Note: the PDK is modified. The flow below ran on IHP SG13G2 with a modified .lib file, in which the cells' delays, pin capacitances and power were randomly rescaled. The results are therefore not those of the original IHP SG13G2. The other PDK files (.lef, .gds, wire RC) are unchanged.

===== src/rtl/ldpc_wb_cword_ctrl.sv =====
// rtl/ldpc_wb_cword_ctrl.sv - Wishbone front end that loads, launches and collects LDPC decoder codewords
module ldpc_wb_cword_ctrl #(
  parameter int          NN        = 128,
  parameter int          SUM_LEN   = 16,
  parameter logic [31:0] BASE_ADDR = 32'h3000_0000,
  parameter int          TMO_W     = 20
) (
  input  logic               wb_clk_i,
  input  logic               wb_rst_i,
  input  logic               wbs_cyc_i,
  input  logic               wbs_stb_i,
  input  logic               wbs_we_i,
  input  logic [3:0]         wbs_sel_i,
  input  logic [31:0]        wbs_adr_i,
  input  logic [31:0]        wbs_dat_i,
  output logic               wbs_ack_o,
  output logic [31:0]        wbs_dat_o,
  output logic [NN-1:0]      dec_y_nr_o,
  output logic [SUM_LEN-1:0] dec_loop_max_o,
  output logic               dec_start_o,
  input  logic               dec_converged_i,
  input  logic               dec_pass_fail_i,
  input  logic [NN-1:0]      dec_final_y_i,
  output logic               irq_o
);

  localparam int NW = NN / 32;
  localparam logic [TMO_W-1:0] TMO_MAX = '1;

  typedef enum logic [0:0] {ST_IDLE, ST_RUN} state_t;

  state_t             state_q, state_d;
  logic               ack_q;
  logic [31:0]        dat_q;
  logic [NN-1:0]      cword_in_q, cword_out_q;
  logic [SUM_LEN-1:0] loop_max_q;
  logic               irq_en_q, done_q, pass_q, tmo_q, irq_q, start_q;
  logic [TMO_W-1:0]   timer_q, timer_inc;

  logic               start_d, conv_hit, tmo_hit, abort_hit;
  logic               irq_en_d, done_d, pass_d, tmo_d;

  // Bus decode: only word-aligned offsets inside the 256-byte window are mapped
  logic        addr_hit, req, wr, aligned, idle_wr;
  logic [5:0]  woff;
  logic [3:0]  widx;
  logic        is_ctrl, is_status, is_loop, is_cw_in, is_cw_out;
  logic        ctrl_wr, start_cmd, abort_cmd, clr_cmd, loop_wr, cw_in_wr;
  logic [31:0] rdata, cw_in_word, cw_out_word, lm_ext, lm_merged, cw_in_merged;

  function automatic logic [31:0] merge_bytes(input logic [31:0] old_w,
                                              input logic [31:0] new_w,
                                              input logic [3:0]  sel);
    logic [31:0] r;
    r = old_w;
    for (int b = 0; b < 4; b++) begin
      if (sel[b]) r[8*b +: 8] = new_w[8*b +: 8];
    end
    return r;
  endfunction

  assign addr_hit  = (wbs_adr_i[31:8] == BASE_ADDR[31:8]);
  assign req       = wbs_cyc_i & wbs_stb_i & addr_hit & ~ack_q;
  assign wr        = req & wbs_we_i;
  assign aligned   = (wbs_adr_i[1:0] == 2'b00);
  assign woff      = wbs_adr_i[7:2];
  assign widx      = woff[3:0];
  assign is_ctrl   = aligned && (woff == 6'h00);
  assign is_status = aligned && (woff == 6'h01);
  assign is_loop   = aligned && (woff == 6'h02);
  assign is_cw_in  = aligned && (woff[5:4] == 2'b01) && (int'(widx) < NW);
  assign is_cw_out = aligned && (woff[5:4] == 2'b10) && (int'(widx) < NW);

  assign idle_wr   = wr && (state_q == ST_IDLE);
  assign ctrl_wr   = wr && is_ctrl && wbs_sel_i[0];
  assign start_cmd = ctrl_wr && wbs_dat_i[0];
  assign abort_cmd = ctrl_wr && wbs_dat_i[2];
  assign clr_cmd   = wr && is_status && wbs_sel_i[0] && wbs_dat_i[1];
  assign loop_wr   = idle_wr && is_loop;
  assign cw_in_wr  = idle_wr && is_cw_in;

  assign lm_ext       = 32'(loop_max_q);
  assign lm_merged    = merge_bytes(lm_ext, wbs_dat_i, wbs_sel_i);
  assign cw_in_merged = merge_bytes(cw_in_word, wbs_dat_i, wbs_sel_i);

  // Select the addressed codeword slice from the input and output buffers
  always_comb begin
    cw_in_word  = '0;
    cw_out_word = '0;
    for (int w = 0; w < NW; w++) begin
      if (widx == 4'(w)) begin
        cw_in_word  = cword_in_q[32*w +: 32];
        cw_out_word = cword_out_q[32*w +: 32];
      end
    end
  end

  // Read-data mux; unmapped offsets return zero
  always_comb begin
    rdata = '0;
    if (is_ctrl)        rdata = {30'd0, irq_en_q, 1'b0};
    else if (is_status) rdata = {28'd0, tmo_q, pass_q, done_q, (state_q == ST_RUN)};
    else if (is_loop)   rdata = lm_ext;
    else if (is_cw_in)  rdata = cw_in_word;
    else if (is_cw_out) rdata = cw_out_word;
  end

  // Decode FSM: launch on START, finish on converge, timeout or abort (converge has priority)
  always_comb begin
    state_d   = state_q;
    start_d   = 1'b0;
    conv_hit  = 1'b0;
    tmo_hit   = 1'b0;
    abort_hit = 1'b0;
    timer_inc = (timer_q == TMO_MAX) ? timer_q : timer_q + 1'b1;
    case (state_q)
      ST_IDLE: begin
        if (start_cmd) begin
          state_d = ST_RUN;
          start_d = 1'b1;
        end
      end
      ST_RUN: begin
        if (dec_converged_i) begin
          conv_hit = 1'b1;
          state_d  = ST_IDLE;
        end else if (timer_inc == TMO_MAX) begin
          tmo_hit = 1'b1;
          state_d = ST_IDLE;
        end else if (abort_cmd) begin
          abort_hit = 1'b1;
          state_d   = ST_IDLE;
        end
      end
    endcase
  end

  // Status flag updates; a completion in the same cycle as a clear wins
  always_comb begin
    irq_en_d = irq_en_q;
    done_d   = done_q;
    pass_d   = pass_q;
    tmo_d    = tmo_q;
    if (ctrl_wr) irq_en_d = wbs_dat_i[1];
    if (clr_cmd || start_d) begin
      done_d = 1'b0;
      pass_d = 1'b0;
      tmo_d  = 1'b0;
    end
    if (conv_hit) begin
      done_d = 1'b1;
      pass_d = dec_pass_fail_i;
      tmo_d  = 1'b0;
    end else if (tmo_hit) begin
      done_d = 1'b1;
      pass_d = 1'b0;
      tmo_d  = 1'b1;
    end else if (abort_hit) begin
      done_d = 1'b0;
    end
  end

  // FSM state, start pulse and saturating run timer
  always_ff @(posedge wb_clk_i) begin
    if (wb_rst_i) begin
      state_q <= ST_IDLE;
      start_q <= 1'b0;
      timer_q <= '0;
    end else begin
      state_q <= state_d;
      start_q <= start_d;
      if (start_d)                  timer_q <= '0;
      else if (state_q == ST_RUN)   timer_q <= timer_inc;
    end
  end

  // Register file: flags, irq, loop max, codeword buffers
  always_ff @(posedge wb_clk_i) begin
    if (wb_rst_i) begin
      irq_en_q    <= 1'b0;
      done_q      <= 1'b0;
      pass_q      <= 1'b0;
      tmo_q       <= 1'b0;
      irq_q       <= 1'b0;
      loop_max_q  <= '0;
      cword_in_q  <= '0;
      cword_out_q <= '0;
    end else begin
      irq_en_q <= irq_en_d;
      done_q   <= done_d;
      pass_q   <= pass_d;
      tmo_q    <= tmo_d;
      irq_q    <= done_d & irq_en_d;
      if (conv_hit) cword_out_q <= dec_final_y_i;
      if (loop_wr)  loop_max_q  <= lm_merged[SUM_LEN-1:0];
      for (int w = 0; w < NW; w++) begin
        if (cw_in_wr && (widx == 4'(w))) cword_in_q[32*w +: 32] <= cw_in_merged;
      end
    end
  end

  // Registered single-cycle acknowledge with read data valid only alongside it
  always_ff @(posedge wb_clk_i) begin
    if (wb_rst_i) begin
      ack_q <= 1'b0;
      dat_q <= '0;
    end else begin
      ack_q <= req;
      dat_q <= (req && !wbs_we_i) ? rdata : '0;
    end
  end

  assign wbs_ack_o      = ack_q;
  assign wbs_dat_o      = dat_q;
  assign dec_y_nr_o     = cword_in_q;
  assign dec_loop_max_o = loop_max_q;
  assign dec_start_o    = start_q;
  assign irq_o          = irq_q;

endmodule


===== config.mk =====
export PLATFORM = ihp-sg13g2
export DESIGN_NAME = ldpc_wb_cword_ctrl
export DESIGN_NICKNAME = d
export VERILOG_FILES = /design/src/rtl/ldpc_wb_cword_ctrl.sv
export SDC_FILE = /design/constraint.sdc
export NUM_CORES = 1
export LEC_CHECK = 0
export ABC_AREA = 0
export BUFFER_PORTS_ARGS = -buffer_cell sg13g2_buf_1
export CAP_MARGIN = 30
export CORE_UTILIZATION = 35
export CTS_BUF_LIST = sg13g2_buf_16
export DETAILED_ROUTE_END_ITERATION = 7
export GPL_ROUTABILITY_DRIVEN = 0
export LIB_FILES = /design/modified/sg13g2_stdcell_typ_1p20V_25C.lib
export PLACE_DENSITY = 0.53
export SLEW_MARGIN = 20
export SYNTH_ARGS = -nofsm -noshare
export SYNTH_HDL_FRONTEND = slang
export SYNTH_SLANG_ARGS = --single-unit

===== constraint.sdc =====
create_clock -name wb_clk_i -period 2.1 [get_ports wb_clk_i]
set_input_delay 0.525 -clock wb_clk_i [delete_from_list [all_inputs] [get_ports wb_clk_i]]
set_output_delay 0.525 -clock wb_clk_i [all_outputs]
set_load 0.01 [all_outputs]

===== ihp-sg13g2_excerpts/config.mk =====
# Excerpt of ihp-sg13g2/config.mk
# The design's config.mk overrides what is set with ?=.
export DONT_USE_CELLS += \
sg13g2_lgcp_1 \
sg13g2_sighold \
sg13g2_slgcp_1 \
sg13g2_dfrbp_2
export IO_PLACER_V ?= Metal2
export IO_PLACER_H ?= Metal3
export MIN_ROUTING_LAYER    ?= Metal2
export MAX_ROUTING_LAYER    ?= Metal5

===== ihp-sg13g2_excerpts/tech.lef =====
# Excerpt of ihp-sg13g2/lef/sg13g2_tech.lef
LAYER Metal1
  TYPE ROUTING ;
  DIRECTION HORIZONTAL ;
  PITCH 0.42 ;
  WIDTH 0.16 ;
END Metal1
LAYER Metal2
  TYPE ROUTING ;
  DIRECTION VERTICAL ;
  PITCH 0.48 ;
  WIDTH 0.20 ;
END Metal2
LAYER Metal3
  TYPE ROUTING ;
  DIRECTION HORIZONTAL ;
  PITCH 0.42 ;
  WIDTH 0.20 ;
END Metal3
LAYER Metal4
  TYPE ROUTING ;
  DIRECTION VERTICAL ;
  PITCH 0.48 ;
  WIDTH 0.20 ;
END Metal4
LAYER Metal5
  TYPE ROUTING ;
  DIRECTION HORIZONTAL ;
  PITCH 0.42 ;
  WIDTH 0.20 ;
END Metal5
# Excerpt of ihp-sg13g2/lef/sg13g2_stdcell.lef
SITE CoreSite
  CLASS CORE ;
  SIZE 0.48 BY 3.78 ;
END CoreSite

===== ihp-sg13g2_excerpts/setRC.tcl =====
# Excerpt of ihp-sg13g2/setRC.tcl
# kohm/um and pF/um, for estimates until the routed wires are extracted.
set_layer_rc -layer Metal2 -resistance 2.53519E-03 -capacitance 1.69121E-04
set_layer_rc -layer Metal3 -resistance 1.54329E-03 -capacitance 1.82832E-04
set_layer_rc -layer Metal4 -resistance 6.31424E-04 -capacitance 1.66454E-04
set_layer_rc -layer Metal5 -resistance 6.84051E-04 -capacitance 8.57431E-05
set_wire_rc -signal -resistance 2.07259E-03 -capacitance 1.73072E-04
set_wire_rc -clock -resistance 2.48603E-03 -capacitance 1.44812E-04

===== ihp-sg13g2_excerpts/modified/cells.lib =====
/* modified .lib: these are not the original PDK's values */
/* Excerpt of the modified library that the flow read. Cells: for some kinds of gate, the type with
   the most instances after synthesis (run 1). It also covers part of the worst setup path after
   synthesis (run 1). Delay tables are given for some arcs of that path, cut to the rows and columns
   near its slews and loads. The other tables are samples, cut to their first index points. Other
   cells, attributes and tables are omitted. */
/* /design/modified/sg13g2_stdcell_typ_1p20V_25C.lib (modified) */
library (sg13g2_stdcell_typ_1p20V_25C) {
  delay_model : table_lookup;
  capacitive_load_unit (1,pf);
  leakage_power_unit : "1pW";
  time_unit : "1ns";
  voltage_unit : "1V";
  nom_voltage : 1.2;
  power_lut_template (POWER_7x7ds1) {
    variable_1 : input_transition_time;
    variable_2 : total_output_net_capacitance;
  }
  lu_table_template (TIMING_DELAY_7x7ds1) {
    variable_1 : input_net_transition;
    variable_2 : total_output_net_capacitance;
  }
  power_lut_template (passive_POWER_7x1ds1) {
    variable_1 : input_transition_time;
  }
  cell (sg13g2_a21oi_1) {
    area : 9.072;
    cell_leakage_power : 218.651;
    pin (Y) {
      direction : "output";
      function : "!((A1*A2)+B1)";
      timing () {
        related_pin : "A1";
        timing_sense : negative_unate;
        timing_type : combinational;
        cell_fall (TIMING_DELAY_7x7ds1) {
          index_1 ("0.0186, 0.0966");
          index_2 ("0.001, 0.0234, 0.039");
          values ( \
            "0.0268513, 0.0913084, 0.134846", \
            "0.0466702, 0.119875, 0.163806" \
          );
        }
      }
      internal_power () {
        related_pin : "B1";
        rise_power (POWER_7x7ds1) {
          index_1 ("0.0186, 0.0966");
          index_2 ("0.001, 0.0234");
          values ( \
            "0.00105829, 0.00126945", \
            "0.00103024, 0.001152" \
          );
        }
      }
    }
    pin (A1) {
      direction : "input";
      capacitance : 0.00331531;
      rise_capacitance : 0.00328451;
      fall_capacitance : 0.00334611;
    }
    pin (A2) {
      direction : "input";
      capacitance : 0.00335444;
      rise_capacitance : 0.0034054;
      fall_capacitance : 0.00330348;
    }
    pin (B1) {
      direction : "input";
      capacitance : 0.00316612;
      rise_capacitance : 0.00324368;
      fall_capacitance : 0.00308857;
    }
  }
  cell (sg13g2_and2_1) {
    area : 9.072;
    cell_leakage_power : 194.03;
    pin (X) {
      direction : "output";
      function : "(A*B)";
      timing () {
        related_pin : "B";
        timing_sense : positive_unate;
        timing_type : combinational;
        cell_rise (TIMING_DELAY_7x7ds1) {
          index_1 ("0.0186, 0.0966");
          index_2 ("0.001, 0.0234, 0.039");
          values ( \
            "0.0630693, 0.124339, 0.163134", \
            "0.090586, 0.152558, 0.191403" \
          );
        }
      }
    }
    pin (A) {
      direction : "input";
      capacitance : 0.00226288;
      rise_capacitance : 0.00226449;
      fall_capacitance : 0.00226126;
    }
    pin (B) {
      direction : "input";
      capacitance : 0.00225715;
      rise_capacitance : 0.00230465;
      fall_capacitance : 0.00220964;
    }
  }
  cell (sg13g2_buf_1) {
    area : 7.2576;
    cell_leakage_power : 146.722;
    pin (X) {
      direction : "output";
      function : "A";
    }
    pin (A) {
      direction : "input";
      capacitance : 0.0024671;
      rise_capacitance : 0.00249908;
      fall_capacitance : 0.00243511;
    }
  }
  cell (sg13g2_buf_8) {
    area : 23.5872;
    pin (X) {
      direction : "output";
      function : "A";
      timing () {
        related_pin : "A";
        timing_sense : positive_unate;
        timing_type : combinational;
        cell_rise (TIMING_DELAY_7x7ds1) {
          index_1 ("0.0186, 0.0966");
          index_2 ("0.001, 0.1872");
          values ( \
            "0.0391093, 0.0900977", \
            "0.0655749, 0.117387" \
          );
        }
      }
    }
    pin (A) {
      direction : "input";
      capacitance : 0.0093367;
      rise_capacitance : 0.00949265;
      fall_capacitance : 0.00918076;
    }
  }
  cell (sg13g2_dfrbpq_1) {
    area : 48.9888;
    cell_leakage_power : 811.72;
    pin (Q) {
      direction : "output";
      function : "IQ";
      timing () {
        related_pin : "CLK";
        timing_sense : non_unate;
        timing_type : rising_edge;
        cell_rise (TIMING_DELAY_7x7ds1) {
          index_1 ("0.0186, 0.0966");
          index_2 ("0.001, 0.0234, 0.039");
          values ( \
            "0.167254, 0.237065, 0.283413", \
            "0.207455, 0.277881, 0.324353" \
          );
        }
      }
    }
    pin (CLK) {
      direction : "input";
      capacitance : 0.00249271;
      rise_capacitance : 0.00267242;
      fall_capacitance : 0.00228306;
      internal_power () {
        rise_power (passive_POWER_7x1ds1) {
          index_1 ("0.0186, 0.0966");
          values ( \
            "0.00563387, 0.00543685" \
          );
        }
      }
    }
    pin (D) {
      direction : "input";
      capacitance : 0.00127766;
      rise_capacitance : 0.00126858;
      fall_capacitance : 0.00128675;
    }
    pin (RESET_B) {
      direction : "input";
      capacitance : 0.00457799;
      rise_capacitance : 0.00458693;
      fall_capacitance : 0.00457054;
    }
    ff (IQ,IQN) {
      clear : "RESET_B'";
      clocked_on : "CLK";
      next_state : "D";
    }
  }
  cell (sg13g2_inv_1) {
    area : 5.4432;
    cell_leakage_power : 84.4243;
    pin (Y) {
      direction : "output";
      function : "!(A)";
      timing () {
        related_pin : "A";
        timing_sense : negative_unate;
        timing_type : combinational;
        cell_rise (TIMING_DELAY_7x7ds1) {
          index_1 ("0.0186, 0.0966");
          index_2 ("0.001, 0.0234");
          values ( \
            "0.0211816, 0.0874438", \
            "0.0410284, 0.1312" \
          );
        }
      }
    }
    pin (A) {
      direction : "input";
      capacitance : 0.00289612;
      rise_capacitance : 0.00294839;
      fall_capacitance : 0.00284387;
    }
  }
  cell (sg13g2_mux4_1) {
    area : 38.1024;
    cell_leakage_power : 711.412;
    pin (X) {
      direction : "output";
      function : "(A0*(!S0*!S1))+(A1*(S0*!S1))+(A2*(!S0*S1))+(A3*(S0*S1))";
      timing () {
        related_pin : "A0";
        timing_sense : positive_unate;
        timing_type : combinational;
        cell_rise (TIMING_DELAY_7x7ds1) {
          index_1 ("0.0186, 0.0966");
          index_2 ("0.001, 0.0234, 0.039");
          values ( \
            "0.0879955, 0.138992, 0.167771", \
            "0.109085, 0.160168, 0.188958" \
          );
        }
      }
    }
    pin (A0) {
      direction : "input";
      capacitance : 0.00236504;
      rise_capacitance : 0.002402;
      fall_capacitance : 0.00232808;
    }
    pin (A1) {
      direction : "input";
      capacitance : 0.00234578;
      rise_capacitance : 0.00238047;
      fall_capacitance : 0.0023111;
    }
    pin (A2) {
      direction : "input";
      capacitance : 0.00236389;
      rise_capacitance : 0.00239938;
      fall_capacitance : 0.0023284;
    }
    pin (A3) {
      direction : "input";
      capacitance : 0.00241639;
      rise_capacitance : 0.00245088;
      fall_capacitance : 0.00238189;
    }
    pin (S0) {
      direction : "input";
      capacitance : 0.00701146;
      rise_capacitance : 0.00835606;
      fall_capacitance : 0.00566687;
    }
    pin (S1) {
      direction : "input";
      capacitance : 0.00426534;
      rise_capacitance : 0.0043123;
      fall_capacitance : 0.00421838;
    }
  }
  cell (sg13g2_nand2_1) {
    area : 7.2576;
    cell_leakage_power : 143.805;
    pin (Y) {
      direction : "output";
      function : "!(A*B)";
      internal_power () {
        related_pin : "B";
        rise_power (POWER_7x7ds1) {
          index_1 ("0.0186, 0.0966");
          index_2 ("0.001, 0.0234");
          values ( \
            "0.000939893, 0.00101098", \
            "0.000866389, 0.000945391" \
          );
        }
      }
    }
    pin (A) {
      direction : "input";
      capacitance : 0.0031168;
      rise_capacitance : 0.00316185;
      fall_capacitance : 0.00307176;
    }
    pin (B) {
      direction : "input";
      capacitance : 0.00321637;
      rise_capacitance : 0.00334371;
      fall_capacitance : 0.00308902;
    }
  }
  cell (sg13g2_nand2b_1) {
    area : 9.072;
    pin (Y) {
      direction : "output";
      function : "!(!A_N*B)";
      timing () {
        related_pin : "A_N";
        timing_sense : positive_unate;
        timing_type : combinational;
        cell_rise (TIMING_DELAY_7x7ds1) {
          index_1 ("0.0186, 0.0966");
          index_2 ("0.001, 0.0234");
          values ( \
            "0.0458391, 0.103455", \
            "0.0751882, 0.133307" \
          );
        }
      }
    }
    pin (A_N) {
      direction : "input";
      capacitance : 0.00242155;
      rise_capacitance : 0.00245387;
      fall_capacitance : 0.00238924;
    }
    pin (B) {
      direction : "input";
      capacitance : 0.0032674;
      rise_capacitance : 0.00339521;
      fall_capacitance : 0.0031396;
    }
  }
  cell (sg13g2_nor2_1) {
    area : 7.2576;
    cell_leakage_power : 146.775;
    pin (Y) {
      direction : "output";
      function : "!(A+B)";
    }
    pin (A) {
      direction : "input";
      capacitance : 0.00252376;
      rise_capacitance : 0.00250011;
      fall_capacitance : 0.00254742;
    }
    pin (B) {
      direction : "input";
      capacitance : 0.00242282;
      rise_capacitance : 0.002484;
      fall_capacitance : 0.00236163;
    }
  }
  cell (sg13g2_nor4_1) {
    area : 10.8864;
    pin (Y) {
      direction : "output";
      function : "!(A+B+C+D)";
      timing () {
        related_pin : "A";
        timing_sense : negative_unate;
        timing_type : combinational;
        cell_rise (TIMING_DELAY_7x7ds1) {
          index_1 ("0.0186, 0.0966");
          index_2 ("0.001, 0.0234");
          values ( \
            "0.0880612, 0.290778", \
            "0.107282, 0.310591" \
          );
        }
      }
    }
    pin (A) {
      direction : "input";
      capacitance : 0.002479;
      rise_capacitance : 0.00245049;
      fall_capacitance : 0.0025075;
    }
    pin (B) {
      direction : "input";
      capacitance : 0.00249249;
      rise_capacitance : 0.00248491;
      fall_capacitance : 0.00250006;
    }
    pin (C) {
      direction : "input";
      capacitance : 0.00246703;
      rise_capacitance : 0.00247852;
      fall_capacitance : 0.00245554;
    }
    pin (D) {
      direction : "input";
      capacitance : 0.00235105;
      rise_capacitance : 0.0024273;
      fall_capacitance : 0.00227481;
    }
  }
  cell (sg13g2_o21ai_1) {
    area : 9.072;
    cell_leakage_power : 182.362;
    pin (Y) {
      direction : "output";
      function : "!((A1+A2)*B1)";
      timing () {
        related_pin : "A1";
        timing_sense : negative_unate;
        timing_type : combinational;
        cell_rise (TIMING_DELAY_7x7ds1) {
          index_1 ("0.0186, 0.0966");
          index_2 ("0.001, 0.0234");
          values ( \
            "0.0721888, 0.241517", \
            "0.102976, 0.276515" \
          );
        }
      }
    }
    pin (A1) {
      direction : "input";
      capacitance : 0.00337155;
      rise_capacitance : 0.00346418;
      fall_capacitance : 0.00327892;
    }
    pin (A2) {
      direction : "input";
      capacitance : 0.0033406;
      rise_capacitance : 0.00352754;
      fall_capacitance : 0.00315366;
    }
    pin (B1) {
      direction : "input";
      capacitance : 0.00320963;
      rise_capacitance : 0.00329962;
      fall_capacitance : 0.00311964;
    }
  }
  cell (sg13g2_or2_1) {
    area : 9.072;
    cell_leakage_power : 171.194;
    pin (X) {
      direction : "output";
      function : "(A+B)";
      timing () {
        related_pin : "A";
        timing_sense : positive_unate;
        timing_type : combinational;
        cell_rise (TIMING_DELAY_7x7ds1) {
          index_1 ("0.0186, 0.0966");
          index_2 ("0.001, 0.0234, 0.039");
          values ( \
            "0.065949, 0.143139, 0.193956", \
            "0.109431, 0.187233, 0.238111" \
          );
        }
      }
    }
    pin (A) {
      direction : "input";
      capacitance : 0.00187625;
      rise_capacitance : 0.00186907;
      fall_capacitance : 0.00188342;
    }
    pin (B) {
      direction : "input";
      capacitance : 0.00174581;
      rise_capacitance : 0.00178521;
      fall_capacitance : 0.00170641;
    }
  }
  cell (sg13g2_tiehi) {
    area : 7.2576;
    cell_leakage_power : 88.8411;
    pin (L_HI) {
      direction : "output";
      function : "1";
    }
  }
  cell (sg13g2_xnor2_1) {
    area : 14.5152;
    cell_leakage_power : 350.581;
    pin (Y) {
      direction : "output";
      function : "!(A^B)";
      timing () {
        related_pin : "A";
        timing_sense : non_unate;
        timing_type : combinational;
        cell_rise (TIMING_DELAY_7x7ds1) {
          index_1 ("0.0186, 0.0966");
          index_2 ("0.001, 0.0234");
          values ( \
            "0.0582038, 0.199464", \
            "0.0876734, 0.233884" \
          );
        }
      }
    }
    pin (A) {
      direction : "input";
      capacitance : 0.00477852;
      rise_capacitance : 0.00480673;
      fall_capacitance : 0.00475031;
    }
    pin (B) {
      direction : "input";
      capacitance : 0.00432506;
      rise_capacitance : 0.00434317;
      fall_capacitance : 0.00430696;
    }
  }
}

(results with the modified .lib)
## Cells and area after synthesis (run 1), for the excerpt's cell types

Instances and area:

| cell | number | area (um^2) |
|---|---|---|
| nand2_1 | 650 | 4717.4 |
| dfrbpq_1 | 332 | 16264.3 |
| a21oi_1 | 310 | 2812.3 |
| buf_1 | 107 | 776.6 |
| o21ai_1 | 61 | 553.4 |
| nor2_1 | 52 | 377.4 |
| mux4_1 | 49 | 1867.0 |
| or2_1 | 19 | 172.4 |
| and2_1 | 18 | 163.3 |
| nand2b_1 | 15 | 136.1 |
| inv_1 | 13 | 70.8 |
| nor4_1 | 9 | 98.0 |
| buf_8 | 5 | 117.9 |
| xnor2_1 | 1 | 14.5 |
| tiehi | 1 | 7.3 |
| types not in the excerpt (16) | 178 | 2240.1 |
| all cells | 1820 | 30388.7 |

## Slew, load and delay along the worst setup path after synthesis (run 1)

OpenSTA, ideal clock, no wires.

| launch | value |
|---|---|
| kind | input to register |
| input arrival | 0.5250 ns |

Arc by arc:

| cell | timing arc | transitions | slew at the input (ns) | fanout | load (pF) | cell delay (ns) | arrival at the output (ns) |
|---|---|---|---|---|---|---|---|
| nor4_1 | A -> Y | fall -> rise | 0.0000 | 4 | 0.0091 | 0.1564 | 0.6814 |
| and4_1 | D -> X | rise -> rise | 0.1600 | 1 | 0.0042 | 0.1748 | 0.8562 |
| buf_4 | A -> X | rise -> rise | 0.0396 | 9 | 0.0269 | 0.0723 | 0.9286 |
| and2_1 | B -> X | rise -> rise | 0.0311 | 3 | 0.0079 | 0.0865 | 1.0151 |
| and3_1 | C -> X | rise -> rise | 0.0417 | 1 | 0.0095 | 0.1248 | 1.1399 |
| buf_8 | A -> X | rise -> rise | 0.0524 | 7 | 0.0242 | 0.0570 | 1.1968 |
| buf_8 | A -> X | rise -> rise | 0.0190 | 10 | 0.0317 | 0.0476 | 1.2445 |
| nand2b_1 | A_N -> Y | rise -> rise | 0.0204 | 1 | 0.0033 | 0.0524 | 1.2969 |
| a21oi_1 | A1 -> Y | rise -> fall | 0.0324 | 1 | 0.0013 | 0.0312 | 1.3281 |

| end of the path | value |
|---|---|
| data arrival time | 1.3281 ns |
| required time | 1.9722 ns |
| slack | 0.6441 ns |

(results with the modified .lib)
==> results of run 1 <==
==> flip-flops by register name (all words and copies together) (netlist names) <==
signal and count:
tmo_q 1, wbs_dat_o 32, cword_out_q 128, dec_loop_max_o 16
irq_en_q 1, state_q 1, done_q 1, dec_y_nr_o 128
dec_start_o 1, irq_o 1, wbs_ack_o 1, pass_q 1
timer_q 20
==> critical path: stages <==
cell	delay, ps
sg13g2_buf_1	40
sg13g2_and2_1	80
sg13g2_nand4_1	160
sg13g2_nor4_2	290
sg13g2_and4_1	380
sg13g2_buf_1	180
sg13g2_nand2_1	80
sg13g2_a21oi_1	60
==> worst paths after layout <==
check                    endpoint  cells after the start  slack (ps)             from
setup reg to reg   dec_y_nr_o[60]                      7         590        wbs_ack_o
hold / removal    cword_out_q[79]                      2         280  cword_out_q[79]
hold reg to reg   cword_out_q[79]                      2         280  cword_out_q[79]
setup / recovery   dec_y_nr_o[60]                      8         360    wbs_adr_i[28]
==> cells in the final DEF, fill, tap and decap left out, drive strengths merged, types with 19 or more instances in the layout <==
cell | Yosys | layout
nand2 | 650 | 650
buf | 162 | 650
dfrbpq | 332 | 332
tiehi | 1 | 332
a21oi | 310 | 310
o21ai | 61 | 61
nor2 | 52 | 52
mux4 | 49 | 49
or2 | 19 | 19
==> layout make-up <==
cell class / count / area (sq um)
timing repair buffer: 593 / 4460
inverter: 13 / 70.8
tie: 332 / 2410
fill: 5245 / 47300
clock inverter: 1 / 10.9
sequential: 332 / 16300
multi-input combinational: 1312 / 12600
clock buffer: 57 / 2590
==> cell families (layout without fill, tap and decap cells) <==
family                 after synthesis  after routing
buffers and inverters              175            664
flip-flops                         332            332
other                                1            332
XOR/XNOR                             1              1
AND/OR/NAND/NOR                    838            838
AO/OA/AOI/OAI                      407            407
multiplexers                        66             66
==> per-layer routing <==
layer / global-route usage (%) / share of wire, %
Metal5: 0 / 0
Metal4: 0.0741 / 2.3
Metal2: 24.2 / 52
Metal3: 16.3 / 46
==> power groups by stage <==
stage	combinational, mW	sequential (mW)	clock [mW]
after floorplan	0.243	4.41	0
after global placement	0.430	4.41	0
after detailed placement	0.430	4.41	0
after CTS	0.432	4.38	5.38
after global routing	0.488	4.38	5.63
final	0.437	4.38	5.32
==> results.toml, run 1 <==
[status]
run_status = "completed"

[clocking]
clock_tree_from_tritoncts = "built"
holdBufCountCts = 0
cts_resized = 0
cts_buffers = 51
cts_post_setup_buffers_inserted = 0
cts-htree-levels = 3
clkTransAtPathRegs_ps = 20
clk-insertion-delay-late_ps = 190
cts.sinks = 332
cts-root-to-sink-buffers = 3
cts_root_buf = "sg13g2_buf_16"

[cells_and_area]
utilization_pct = 44.8
area_growth_pct = 26.2
antenna-diode-count = 0
nNetsFinal = 2838
drive_gt1_share_pct = 3.64
finish.instance_area_sq_um = 38300
final_cells = 2640

[global_route]
antenna_found_initial = 0
grt_max_degree = 9
total_gr_overflow = 0
wire_length_of_the_first_global_routing_pass_microns = 123000
groute.usage.overall_pct = 9.99
first_global_vias = 15600

[timing]
relSlewSlack_pct = 86.8
max_slew.worst_pin.slew_ps = 331
final_max_slew_viol_count = 0
post-route-period-util_pct = 82.8
fin_ws_ps = 362
fin_crit_ps = 1740
fin_tns_setup_ps = 0
grt_setup_unrepaired = "false"
hold_viol_final = 0
fanout_violations = 0
post_route_hold_slack_ps = 283
timing.clock.skew_ps = 8.36
timing.final.setup_violations = 0
fmaxAchievable_mhz = 575

[synthesis]
synthDominantAreaCellType = "sg13g2_dfrbpq_1"
synth_area_leaders = "sg13g2_dfrbpq_1 (54%), sg13g2_nand2_1 (16%), sg13g2_a21oi_1 (9.3%)"
yosys_register_bits = 332
synth.avg_cell_area_sq_um = 16.7
simple_gate_area_share_of_the_yosys_netlist_pct = 21.5
synth-main-ff-cell = "sg13g2_dfrbpq_1"
yosysMostFrequentCell = "sg13g2_nand2_1"
yosysSeqAreaShare_pct = 53.5
netlist-cell-type-count = 31
postSynthCellCount = 1820
synthMuxAreaShare_pct = 7.16
largest_family_of_logic_cells_by_synthesized_area = "simple AND/OR/NAND/NOR gates"
synth-xor-area-share_pct = 0.0478
syn_area_sq_um = 30400
synth-compound-area-share_pct = 12.6
post_synth_most_frequent_cells = "sg13g2_nand2_1 (650), sg13g2_dfrbpq_1 (332), sg13g2_a21oi_1 (310)"
ys_warn_count = 1
netlist.area_leader.share_pct = 53.5

[detailed_routing]
route.detailed.wl_per_inst_microns = 32.1
wirelength_metal2_microns = 44000
detailroute.wirelength.metal4_microns = 1930
vias = 15000
drt_first_iter_violations = 715
iteration_count_of_the_initial_detailed_routing_pass = 4
detail_route.drc_violations = 0
wl_microns = 84600
route.detailed.vias_per_inst = 5.68
final_antenna_net_count = 0
wl_metal3_microns = 38700

[power_and_ir_drop]
design_power_total_mw = 10.1
comb_power_share_pct = 4.3
seq_power_share_pct = 43.2
power.clock.fraction_pct = 52.5
power_switching_share_pct = 22.9
power_switching_mw = 2.33
power.density_cell_area_nw_per_um2 = 264
ir_worst_vdd_mv = 31.5
cell_internal_pwr_mw = 7.81
leakagePower_nw = 4750

[floorplan]
io-pin-count = 382
initial_core_util_pct = 35.5
floorplan.die_area_sq_um = 109000
die-height_microns = 330
placeableCoreArea_sq_um = 85600
row_count = 77
tap_cells = 0
die_w_microns = 330

[critical_path]
endpoint_kind = "register"
crit_fanout = 8
critPathRequiredTime_ps = 2160
arrival_ps = 1800
critPathLaunchType = "input port"
setup.worst_path.class = "in -> reg"

[placed_design]
post-place-cells = 2582
dp_hpwl_microns = 69300
place.port_buffers = 381
placedInstanceArea_sq_um = 35800
post-place-ws_ps = 145

[hold_path]
worstHoldPathType = "reg -> reg"

[flow_run]
cap_violations = 0
Power figures use the tool's default switching activity.
==> run 2: changes to the inputs <==
- PLACE_DENSITY: 0.53 -> 0.55
- clock period: 2.1 -> 1.42 ns (I/O delays scaled with it)
(results with the modified .lib)
==> results.toml, run 2 (same netlist as run 1, synthesis figures left out) <==
[hold_path]
min_delay_worst_endpoint = "cword_out_q[22]"
worst_hold_startpoint = "cword_out_q[22]"
min_delay_path_depth = 2
worstHoldPathType = "reg -> reg"

[detailed_routing]
route.detailed.vias_per_inst = 5.65
vias = 15400
iteration_count_of_the_initial_detailed_routing_pass = 5
wl_microns = 85500
detail_route.drc_violations = 0
drt_first_iter_violations = 789
final_antenna_net_count = 0
route.detailed.wl_per_inst_microns = 31.3

[power_and_ir_drop]
ir_worst_vdd_mv = 82.5
leakagePower_nw = 4650
design_power_total_mw = 15.0
power.density_cell_area_nw_per_um2 = 378

[clocking]
holdBufCountCts = 0
cts_resized = 0
cts_post_setup_buffers_inserted = 0
cts-root-to-sink-buffers = 3
clkTransAtPathRegs_ps = 20
cts-htree-levels = 3
cts_root_buf = "sg13g2_buf_16"
cts.sinks = 332
cts_buffers = 51
clock_tree_from_tritoncts = "built"
clk-insertion-delay-late_ps = 190

[cells_and_area]
layout_common_cells = "sg13g2_nand2_1 (650), sg13g2_buf_1 (582), sg13g2_dfrbpq_1 (332), sg13g2_tiehi (332), sg13g2_a21oi_1 (310)"
n_fill_cell = 5176
final_cells = 2732
antenna-diode-count = 0
utilization_pct = 46.4
mostFrequentLayoutCell = "sg13g2_nand2_1"
nNetsFinal = 2930
area_growth_pct = 30.7
drive_gt1_share_pct = 6.15

[critical_path]
reg2reg_depth = 6
critPathRequiredTime_ps = 1480
worstReg2RegStart = "timer_q[0]"
r2r_slack_ps = 160
rr_endpoint = "irq_o"
arrival_ps = 1410
setup.worst_path.class = "in -> reg"
endpoint_kind = "register"
crit_fanout = 8
critPathLaunchType = "input port"

[floorplan]
placeableCoreArea_sq_um = 85600
die-height_microns = 330
floorplan.die_area_sq_um = 109000
io-pin-count = 382
tap_cells = 0
initial_core_util_pct = 35.5
die_w_microns = 330
row_count = 77

[placed_design]
post-place-ws_ps = -109
place.port_buffers = 381
dp_hpwl_microns = 70500
post-place-cells = 2672

[timing]
relSlewSlack_pct = 87.7
fmaxAchievable_mhz = 740
max_slew.worst_pin.slew_ps = 309
hold_viol_final = 0
fanout_violations = 0
fin_ws_ps = 69.1
grt_setup_unrepaired = "false"
post-route-period-util_pct = 95.1
timing.final.setup_violations = 0
fin_crit_ps = 1350
final_max_slew_viol_count = 0
timing.clock.skew_ps = 5.67

[global_route]
antenna_found_initial = 0
wire_length_of_the_first_global_routing_pass_microns = 124000
grt_max_degree = 9
total_gr_overflow = 0
first_global_vias = 15900
groute.usage.overall_pct = 10.1

[flow_run]
cap_violations = 0

[status]
run_status = "completed"
[run 2: how the worst max path moves through the flow]
stage            startpoint                  to  slack, ps
3_5_place_dp   wbs_adr_i[0]       wbs_dat_o[29]       -110
4_1_cts         timer_q[10]               irq_o         70
5_1_grt          timer_q[0]               irq_o         40
3_3_place_gp   wbs_adr_i[0]       wbs_dat_o[24]       -110
6_report       wbs_adr_i[0]  dec_loop_max_o[12]         70
2_1_floorplan  wbs_adr_i[0]  dec_loop_max_o[13]        130
[run 2: worst max-delay path: stages]
cell and delay, ps:
sg13g2_buf_1 40, sg13g2_nor4_1 280, sg13g2_buf_1 120, sg13g2_and4_1 150
sg13g2_and2_1 100, sg13g2_and3_1 160, sg13g2_buf_2 100, sg13g2_nand2_1 60
sg13g2_a21oi_1 50
[run 2: through the flow]
| step | setup TNS [ps] | hold slack, ps | cell area (sq um) |
|---|---|---|---|
| 6_report | 0 | 282 | 39700 |
| 5_1_grt | 0 | 240 | 39700 |
| 4_1_cts | 0 | 239 | 39700 |
| 3_5_place_dp | -8160 | 280 | 37100 |
| 3_3_place_gp | -8510 | 276 | 37100 |
| 2_1_floorplan | 0 | 268 | 32800 |
[run 2: layout make-up]
cell class / instances / area, sq um / area share, %
Clock buffer: 57 / 2590 / 6.51
Clock inverter: 1 / 10.9 / 0.0274
Inverter: 13 / 70.8 / 0.178
Multi-Input combinational cell: 1312 / 12600 / 31.6
Sequential cell: 332 / 16300 / 40.9
Tie cell: 332 / 2410 / 6.07
Timing Repair Buffer: 685 / 5840 / 14.7
[run 2: power breakdown]
group	switching [mW]	internal, mW	total (mW)
Sequential	0.000000000179	6.48	6.48
Combinational	0.452	0.242	0.694
Clock	2.98	4.86	7.84
Total	3.44	11.6	15.0
[run 2: routing by layer]
layer | GRT usage [%] | up-vias | wire [microns]
Metal5 | 0 | - | 0
Metal4 | 0.195 | 0 | 2120
Metal3 | 16.4 | 254 | 38400
Metal2 | 24.6 | 7243 | 45000
Metal1 | - | 7942 | -
==> run 3: changes to the inputs <==
- BUFFER_PORTS_ARGS: -buffer_cell sg13g2_buf_1 -> -buffer_cell sg13g2_buf_2
- CAP_MARGIN: 30 -> 20
(results with the modified .lib)
==> results.toml, run 3 (same netlist as run 1, synthesis figures left out) <==
[timing]
grt_setup_unrepaired = "false"
post-route-period-util_pct = 94.3
timing.clock.skew_ps = 3.86
max_slew.worst_pin.slew_ps = 405
fmaxAchievable_mhz = 747
hold_viol_final = 0
timing.final.setup_violations = 0
post_route_hold_slack_ps = 280
fanout_violations = 0
relSlewSlack_pct = 83.9
final_max_slew_viol_count = 0
fin_crit_ps = 1340

[hold_path]
min_delay_worst_endpoint = "cword_out_q[70]"
worst_hold_startpoint = "cword_out_q[70]"
min_delay_path_depth = 2
worstHoldPathType = "reg -> reg"

[global_route]
wire_length_of_the_first_global_routing_pass_microns = 123000
first_global_vias = 15700
groute.usage.overall_pct = 9.94
total_gr_overflow = 0
antenna_found_initial = 0
grt_max_degree = 9

[critical_path]
r2r_slack_ps = 170
arrival_ps = 1400
setup.worst_path.class = "in -> reg"
cpMaxStageDelayCell = "sg13g2_o21ai_1"
critical_path_buf_inv_count = 3
cp_cell_sequence = "buf_2 -> nor2_1 -> buf_2 -> buf_2 -> nand2_1 -> o21ai_1 -> nand2_1 -> a21oi_1"
rr_endpoint = "dec_y_nr_o[40]"
worstReg2RegStart = "wbs_ack_o"
endpoint_kind = "register"
crit_fanout = 7
reg2reg_depth = 9
critPathRequiredTime_ps = 1480
worst_path_most_repeated_cell = "sg13g2_buf_2"
timing.critical_path.max_delay_family = "simple AND/OR/NAND/NOR gates"
critPathLaunchType = "input port"
crit_path_max_incr_delay_ps = 270

[cells_and_area]
area_growth_pct = 32.8
seqCellArea_sq_um = 16300
nNetsFinal = 2921
mostFrequentLayoutCell = "sg13g2_nand2_1"
layout_common_cells = "sg13g2_nand2_1 (650), sg13g2_buf_2 (414), sg13g2_dfrbpq_1 (332), sg13g2_tiehi (332), sg13g2_a21oi_1 (310)"
n_fill_cell = 5137
utilization_pct = 47.1
antenna-diode-count = 0
drive_gt1_share_pct = 19.9
multiInputGateArea_sq_um = 12600

[detailed_routing]
detailroute.wirelength.metal4_microns = 1700
route.detailed.wl_per_inst_microns = 31.1
wl_metal3_microns = 37500
wirelength_metal2_microns = 45500
wl_microns = 84800
detail_route.drc_violations = 0
route.detailed.vias_per_inst = 5.59
drt_first_iter_violations = 715
final_antenna_net_count = 0
iteration_count_of_the_initial_detailed_routing_pass = 4
vias = 15200

[power_and_ir_drop]
power.density_cell_area_nw_per_um2 = 373
ir_worst_vdd_mv = 44.4
leakagePower_nw = 4630

[placed_design]
place.port_buffers = 381
dp_hpwl_microns = 69500

[status]
run_status = "completed"

[floorplan]
initial_core_util_pct = 35.5
die-height_microns = 330
tap_cells = 0
io-pin-count = 382
die_w_microns = 330
row_count = 77
placeableCoreArea_sq_um = 85600
floorplan.die_area_sq_um = 109000

[clocking]
clkTransAtPathRegs_ps = 20
cts.sinks = 332
clock_tree_from_tritoncts = "built"
cts_buffers = 51
cts_resized = 0
cts_post_setup_buffers_inserted = 0
cts-root-to-sink-buffers = 3
holdBufCountCts = 0
cts_root_buf = "sg13g2_buf_16"
cts-htree-levels = 3
clk-insertion-delay-late_ps = 190

[flow_run]
cap_violations = 0
==> run 3: worst register-to-register path, stage by stage (launching register included) <==
cell and delay [ps]:
sg13g2_dfrbpq_1 180, sg13g2_nor2_1 50, sg13g2_nand4_1 140, sg13g2_nor4_2 140, sg13g2_buf_4 110, sg13g2_nand4_1 220
sg13g2_buf_4 130, sg13g2_buf_4 80, sg13g2_nand2_1 40, sg13g2_a21oi_1 40
==> run 3: final cells by class <==
type | count | area share, %
Multi-Input combinational cell | 1312 | 31.1
Inverter | 13 | 0.175
Tie cell | 332 | 5.97
Sequential cell | 332 | 40.3
Clock buffer | 57 | 6.41
Clock inverter | 1 | 0.0270
Timing Repair Buffer | 676 | 16.0
==> run 3: power breakdown <==
group	switching [mW]	internal, mW
Sequential	0.000000000169	6.48
Combinational	0.453	0.289
Clock	2.98	4.86
Total	3.43	11.6
==> run 3: how the worst max path moves through the flow <==
stage | start | cells after the start | slack (ps) | endpoint
after floorplan | wbs_adr_i[0] | 9 | 130 | dec_loop_max_o[13]
after global placement | wbs_adr_i[31] | 10 | -130 | dec_y_nr_o[35]
after detailed placement | wbs_adr_i[27] | 10 | -130 | dec_y_nr_o[40]
after CTS | wbs_adr_i[27] | 10 | 110 | dec_y_nr_o[36]
after global routing | wbs_adr_i[27] | 10 | 7 | dec_y_nr_o[37]
final | wbs_adr_i[4] | 8 | 80 | dec_y_nr_o[112]
==> run 3: metal layers <==
metal	global-route usage, %	vias to the layer above	part of all wire [%]
Metal1	-	7946	-
Metal2	24.7	7017	54
Metal3	15.8	253	44
Metal4	0.0312	4	2.0
Metal5	0	-	0.042
==> run 3: per-stage QoR <==
stage               setup TNS (ps)  instance area [sq um]  total power, mW  setup WS, ps  std cells
finish                           0                  40400             15.1          81.5       2723
global route                     0                  40400             15.6          7.23       2723
CTS                              0                  40400             15.1           106       2723
detailed placement           -5260                  37800             7.24          -132       2665
global placement             -4140                  37800             7.24          -131       2665
floorplan                        0                  32800             6.87           134       2151
